[src/rtl/icache.sv]
`default_nettype none
// ============================================================================
//  Module      : icache
//  Description : Direct-mapped, read-only instruction cache. Serves a
//                four-phase fetch handshake from an internal line store and
//                refills whole lines, one word per four-phase memory
//                handshake, on a miss. A flush pulse invalidates all lines.
//  Revision    : 1.0 - initial release
// ============================================================================
module icache #(
  parameter int DATA_WIDTH  = 32,
  parameter int INDEX_BITS  = 4,
  parameter int OFFSET_BITS = 2
) (
  input  logic                  clk,
  input  logic                  rst,
  input  logic                  inst_req,
  input  logic [DATA_WIDTH-1:0] inst_addr,
  output logic                  inst_valid,
  output logic [DATA_WIDTH-1:0] inst_data,
  output logic                  mem_req,
  output logic [DATA_WIDTH-1:0] mem_addr,
  input  logic                  mem_valid,
  input  logic [DATA_WIDTH-1:0] mem_data,
  input  logic                  flush
);

  localparam int TAG_BITS = DATA_WIDTH - INDEX_BITS - OFFSET_BITS;
  localparam int LINES    = 1 << INDEX_BITS;
  localparam int WORDS    = 1 << (INDEX_BITS + OFFSET_BITS);

  typedef enum logic [2:0] {
    S_IDLE     = 3'd0,
    S_LOOKUP   = 3'd1,
    S_MEM_REQ  = 3'd2,
    S_MEM_WAIT = 3'd3,
    S_RESP     = 3'd4,
    S_FLUSH    = 3'd5
  } state_t;

  state_t state;

  // Captured request address; the transaction never looks at inst_addr again.
  logic [DATA_WIDTH-1:0]  req_addr;
  logic [TAG_BITS-1:0]    req_tag;
  logic [INDEX_BITS-1:0]  req_index;
  logic [OFFSET_BITS-1:0] req_offset;

  // Line store: valid bits are reset/flushed, tags and data are not.
  logic [LINES-1:0]       valid_bits;
  logic [TAG_BITS-1:0]    tag_mem  [LINES];
  logic [DATA_WIDTH-1:0]  data_mem [WORDS];

  logic [OFFSET_BITS-1:0] cnt;
  logic [OFFSET_BITS-1:0] next_cnt;
  logic                   flush_pend;

  logic                   hit;
  logic                   fill_we;
  logic                   line_done;
  logic                   tag_we;
  logic [DATA_WIDTH-1:0]  hit_word;

  assign req_tag    = req_addr[DATA_WIDTH-1 -: TAG_BITS];
  assign req_index  = req_addr[OFFSET_BITS +: INDEX_BITS];
  assign req_offset = req_addr[OFFSET_BITS-1:0];

  assign hit      = valid_bits[req_index] && (tag_mem[req_index] == req_tag);
  assign hit_word = data_mem[{req_index, req_offset}];
  assign next_cnt = cnt + 1'b1;

  // A word is written when memory answers the outstanding request; the tag is
  // written only once the final word's handshake has fully closed.
  assign fill_we   = !rst && (state == S_MEM_REQ) && mem_valid;
  assign line_done = (cnt == {OFFSET_BITS{1'b1}});
  assign tag_we    = !rst && (state == S_MEM_WAIT) && !mem_valid && line_done;

  // Unreset line storage: refill data words and line tags.
  always_ff @(posedge clk) begin
    if (fill_we) begin
      data_mem[{req_index, cnt}] <= mem_data;
    end
    if (tag_we) begin
      tag_mem[req_index] <= req_tag;
    end
  end

  // Flush pending flag: any pulse is remembered until S_FLUSH services it;
  // a pulse coinciding with the service cycle re-arms the flag.
  always_ff @(posedge clk) begin
    if (rst) begin
      flush_pend <= 1'b0;
    end else if (state == S_FLUSH) begin
      flush_pend <= flush;
    end else if (flush) begin
      flush_pend <= 1'b1;
    end
  end

  // Main controller with registered handshake outputs and valid bits.
  always_ff @(posedge clk) begin
    if (rst) begin
      state      <= S_IDLE;
      req_addr   <= '0;
      cnt        <= '0;
      valid_bits <= '0;
      inst_valid <= 1'b0;
      inst_data  <= '0;
      mem_req    <= 1'b0;
      mem_addr   <= '0;
    end else begin
      case (state)
        S_IDLE: begin
          if (flush_pend) begin
            state <= S_FLUSH;
          end else if (inst_req) begin
            req_addr <= inst_addr;
            state    <= S_LOOKUP;
          end
        end

        S_LOOKUP: begin
          if (hit) begin
            inst_data  <= hit_word;
            inst_valid <= 1'b1;
            state      <= S_RESP;
          end else begin
            // Refill always starts at offset 0 of the missing line.
            cnt      <= '0;
            mem_req  <= 1'b1;
            mem_addr <= {req_tag, req_index, {OFFSET_BITS{1'b0}}};
            state    <= S_MEM_REQ;
          end
        end

        S_MEM_REQ: begin
          if (mem_valid) begin
            mem_req <= 1'b0;
            state   <= S_MEM_WAIT;
          end
        end

        S_MEM_WAIT: begin
          if (!mem_valid) begin
            if (line_done) begin
              valid_bits[req_index] <= 1'b1;
              state                 <= S_LOOKUP;
            end else begin
              // Offset field is built from cnt, so the address never carries
              // into index or tag.
              cnt      <= next_cnt;
              mem_req  <= 1'b1;
              mem_addr <= {req_tag, req_index, next_cnt};
              state    <= S_MEM_REQ;
            end
          end
        end

        S_RESP: begin
          if (!inst_req) begin
            inst_valid <= 1'b0;
            state      <= S_IDLE;
          end
        end

        S_FLUSH: begin
          valid_bits <= '0;
          state      <= S_IDLE;
        end

        default: begin
          state <= S_IDLE;
        end
      endcase
    end
  end

endmodule
`default_nettype wire

[config.mk]
export PLATFORM = asap7
export DESIGN_NAME = icache
export DESIGN_NICKNAME = d
export VERILOG_FILES = /design/src/rtl/icache.sv
export SDC_FILE = /design/constraint.sdc
export NUM_CORES = 2
export LEC_CHECK = 0
export ABC_AREA = 0
export BUFFER_PORTS_ARGS = -buffer_cell BUFx4_ASAP7_75t_R
export CAP_MARGIN = 20
export CORE_ASPECT_RATIO = 2
export CORE_UTILIZATION = 39
export CORNER = TC
export DETAILED_ROUTE_END_ITERATION = 6
export SLEW_MARGIN = 20
export SYNTH_ARGS = -nofsm -noshare
export SYNTH_HDL_FRONTEND = slang
export SYNTH_SLANG_ARGS = --single-unit
[constraint.sdc]
# times in ps, capacitances in fF
create_clock -name clk -period 480 [get_ports clk]
set_clock_uncertainty 10 [all_clocks]
set_input_delay 24 -clock clk [delete_from_list [all_inputs] [get_ports clk]]
set_output_delay 24 -clock clk [all_outputs]
set_load 1 [all_outputs]
==> key figures <==
Run status
  • Result of the run: complete, but fails checks
  • Violations in the final reports: negative setup slack

Drt
  • Drt pass-1 iters: 5
  • Detailed Route Iter0 Violations: 2918
  • Final ANT Viol Nets: 0
  • Vias: 132600
  • Drt drc: 0
  • Total detailed-routing wirelength: 57.36 mm
  • Routed len/inst: 3.703 microns
  • Per-cell via count in the routed design: 8.562

Timing
  • Tightest Pin Transition: 259.8 ps
  • Final Max Slew Viols: 0
  • Setup repair after global routing missed its margin: yes
  • Max frequency: 1617 MHz
  • Total count of hold-check failures in the final report: 0
  • Final cycle utilization of the critical path: 128.9%
  • Worst-case setup margin in the final layout: -138.6 ps
  • Setup Viol. Count Final: 72
  • Final period demand of the worst path: 618.6 ps
  • Max_slew headroom: 18.81%

Die
  • Die Width: 49.37 microns
  • Core Area: 4470 sq um
  • Initial core utilization: 39.16%
  • Top-level I/O count: 135
  • Die area: 4776 sq um
  • Die Span Y: 96.74 microns
  • Placement Rows: 350

Critical path
  • Crit Path Category: flop to flop
  • Cell type group with the largest total delay on the critical path: buffers and inverters
  • Cell mode on critical path: BUFx12f_ASAP7_75t_R
  • Worst EP arrival: 717 ps
  • Setup slack on the worst flop-to-flop path: -139 ps
  • FF-to-FF path depth: 17
  • Endpoint of the most critical register-to-register path: inst_data[4]
  • Cells traversed along the worst timing path: BUFx12f -> BUFx12f -> BUFx12f -> BUFx12f -> BUFx12f -> BUFx12f -> OA211x2 -> OA33x2 -> AND3x1 -> OR4x1 -> OR4x1 -> OR4x1 -> BUFx10 -> BUFx12f -> BUFx6f -> OR2x2 -> OA211x2
  • Critical Path RT: 579 ps
  • Buffer and inverter count on the worst path: 9
  • Crit start category: flop
  • Worst Setup End Kind: flop
  • Slowest stage cell on the critical path: DFFHQNx3_ASAP7_75t_R
  • Max incr delay on CP: 78 ps
  • Max Fanout on Critical Path: 8

Worst hold path
  • Worst Min Path Start: mem_data[17]
  • Endpoint, Worst Hold: data_mem[48][17]
  • Worst hold-check path type: input port to flop
  • Worst Hold Path Cells: 6

Yosys
  • Predominant post-synthesis flop cell: DFFHQNx1_ASAP7_75t_R
  • Gate count of the mapped netlist: 14000
  • Adder-cell area share of the yosys netlist: 0%
  • Synthesized-area fraction occupied by and/or/nand/nor cells: 22.38%
  • Combined area of all synthesized cells: 1750 sq um
  • Main combinational cell family by area after synthesis: compound AO/OA/AOI/OAI gates
  • Post-Syn Nets: 14070
  • Area fraction in compound gates after synthesis: 25.81%
  • Synth cell types: 41
  • Share of the synthesized netlist area taken by xor and xnor gates: 0.03665%
  • #FFs+latches synth: 2586
  • Synth Warn #: 1
  • Syn Area/Cell: 0.1250 sq um
  • Sequential cell area fraction in the yosys report: 43.08%
  • Share of synthesized flip-flops with an asynchronous set or reset: 0%

Layout
  • Area Growth Syn to Fin: 10.53%
  • Leading cell type in the layout, fill and taps excluded: DFFHQNx1_ASAP7_75t_R
  • Proportion of layout cells with a drive suffix above 1: 33.41%
  • Post-layout instance count excluding filler cells: 15490
  • Final-stage net count: 14580
  • Final std cell area, no fill: 1935 sq um
  • Utilization after layout: 43.28%
  • Number of fill cells: 21650
  • Seq. cell area: 754.3 sq um
  • Most used cells in the layout excluding fill and tap cells: DFFHQNx1_ASAP7_75t_R, NAND2x1_ASAP7_75t_R, AO21x1_ASAP7_75t_R, OA21x2_ASAP7_75t_R, INVx1_ASAP7_75t_R
  • N_diodes: 0
  • Area occupied by multi-input gates: 846.2 sq um

Clocking
  • Worst-Skew Late Latency: 130 ps
  • Cell at the root of the clock tree: BUFx24_ASAP7_75t_R
  • Post-CTS clock slew at the launch and capture registers of the worst setup and hold paths: 20 ps
  • Number of clock buffers inserted by TritonCTS: 118
  • Maximum clock insertion buffer count: 3
  • Number of clock sinks seen by CTS: 2586
  • Count of H-tree levels built during CTS: 3
  • Clock tree from TritonCTS: done

Power and ir drop
  • Total Power: 17.97 mW
  • Internal power consumption: 12.61 mW
  • Switching Power: 5.364 mW
  • Register share of total power: 38.9%
  • Fraction of power spent switching nets: 29.84%
  • Logic gate share of total power: 31.3%
  • Power Density: 9290 nW/um^2
  • Worst IR Drop VDD: 6.351 mV
  • Leak: 2169 nW
  • Fraction of power consumed by the clock network: 29.8%

GRT
  • Global router's overall resource usage: 13.81%
  • Pin count of the biggest net entering global routing: 82
  • Via count of the first global-routing pass: 111000
  • First-pass GRT wire length: 77.90 mm
  • Remaining global-route overflow: 0

Placed design
  • Placed inst area: 1816 sq um
  • Last weighted congestion value of the routability-driven placer: 0.6502
  • DP HPWL: 39.51 mm
  • Placement Setup Slack: -132.2 ps
  • Placed Instances: 14770
  • # port buffers: 134

Job
  • Max-cap violations: 0
[sequential cells by signal, indices dropped and copies added (netlist names), named ones only]
name,cells
mem_addr,32
flush_pend,1
inst_valid,1
mem_req,1
state,3
tag_mem,416
data_mem,2048
valid_bits,16
req_addr,32
inst_data,32
[how the worst max path moves through the flow]
stage / startpoint / slack (ps) / cells after the start / end
CTS: flop / -120 / 15 / inst_data[27]
floorplan: flop / -12 / 15 / inst_data[23]
detailed placement: flop / -132 / 14 / inst_data[6]
global placement: flop / -134 / 14 / inst_data[4]
global route: flop / -141 / 17 / inst_data[4]
finish: flop / -139 / 17 / inst_data[4]
[kinds of logic (layout without fill, tap and decap cells)]
logic type      count (synthesis)  in the layout
simple gates                 4439           4439
xor+xnor                        4              4
buf+inv                      2534           3147
flops                        2586           2586
compound gates               4436           4436
[tightest hold or removal path: cells and delay by family]
| kind | cells | cell delay (ps) |
|---|---|---|
| AOI/OAI and AO/OA | 1 | 33 |
| buffers and inverters | 5 | 114 |
[timing repair]
item	in CTS	in global routing
endpoints found under the hold margin	2157	92
setup buffers	16	12
hold buffers	435	12
endpoints found under the setup margin	83	133
gates cloned	11	7
pin swaps	26	65
[layer usage]
metal | wire length [microns] | up-vias | global-route usage (%)
M2 | 17980 | 76610 | 26.57
M3 | 32630 | 7428 | 33.81
M7 | 60 | - | 0.1339
M1 | - | 47750 | -
M6 | 8 | 8 | 0.002598
M4 | 4450 | 798 | 1.936
M5 | 2222 | 16 | 3.517
[cell type report]
cell class | count | share of cell area, %
multi-input combinational | 8879 | 43.73
sequential | 2586 | 38.99
timing repair buffer | 1769 | 9.735
clock buffer | 182 | 3.302
inverter | 1158 | 2.632
tap | 876 | 1.320
clock inverter | 38 | 0.2909
[power by group through the flow]
stage / sequential [mW] / combinational [mW] / clock [mW]
5_1_grt: 6.99 / 5.77 / 5.52
4_1_cts: 7.01 / 5.52 / 5.35
3_3_place_gp: 7.24 / 5.35 / 0
2_1_floorplan: 7.20 / 4.15 / 0
3_5_place_dp: 7.24 / 5.36 / 0
6_report: 6.99 / 5.63 / 5.35
[through the flow]
| stage | hold WS [ps] | TNS [ps] |
|---|---|---|
| 4_1_cts | 0.1699 | -7094 |
| 2_1_floorplan | 8.709 | -273.1 |
| 6_report | 18.81 | -8479 |
| 5_1_grt | 9.676 | -8483 |
| 3_5_place_dp | 42.91 | -7586 |
| 3_3_place_gp | 43.02 | -7499 |
[synthesized netlist by cell type, types with 3 or more instances]
| library cell | instances | share of area [%] |
|---|---|---|
| AND2x2_ASAP7_75t_R | 150 | 0.75 |
| AND3x1_ASAP7_75t_R | 790 | 3.9 |
| AND4x1_ASAP7_75t_R | 20 | 0.12 |
| AO21x1_ASAP7_75t_R | 1619 | 8.1 |
| AO221x1_ASAP7_75t_R | 10 | 0.083 |
| AO22x1_ASAP7_75t_R | 25 | 0.19 |
| AO32x1_ASAP7_75t_R | 38 | 0.25 |
| AO33x2_ASAP7_75t_R | 8 | 0.067 |
| AOI211x1_ASAP7_75t_R | 4 | 0.040 |
| AOI21x1_ASAP7_75t_R | 15 | 0.10 |
| AOI22x1_ASAP7_75t_R | 23 | 0.19 |
| BUFx2_ASAP7_75t_R | 1350 | 5.6 |
| BUFx3_ASAP7_75t_R | 16 | 0.080 |
| BUFx6f_ASAP7_75t_R | 5 | 0.042 |
| DFFHQNx1_ASAP7_75t_R | 2586 | 43 |
| INVx1_ASAP7_75t_R | 1156 | 2.9 |
| NAND2x1_ASAP7_75t_R | 2272 | 11 |
| NAND3x1_ASAP7_75t_R | 4 | 0.037 |
| NOR2x1_ASAP7_75t_R | 681 | 3.4 |
| NOR3x1_ASAP7_75t_R | 15 | 0.14 |
| OA211x2_ASAP7_75t_R | 1128 | 7.5 |
| OA21x2_ASAP7_75t_R | 1443 | 8.4 |
| OA33x2_ASAP7_75t_R | 13 | 0.11 |
| OAI21x1_ASAP7_75t_R | 100 | 0.67 |
| OAI22x1_ASAP7_75t_R | 3 | 0.025 |
| OR2x2_ASAP7_75t_R | 102 | 0.51 |
| OR3x1_ASAP7_75t_R | 315 | 1.6 |
| OR4x1_ASAP7_75t_R | 56 | 0.33 |
| OR5x1_ASAP7_75t_R | 32 | 0.21 |
| XNOR2x2_ASAP7_75t_R | 4 | 0.037 |
(Power assumes the default switching activity.)
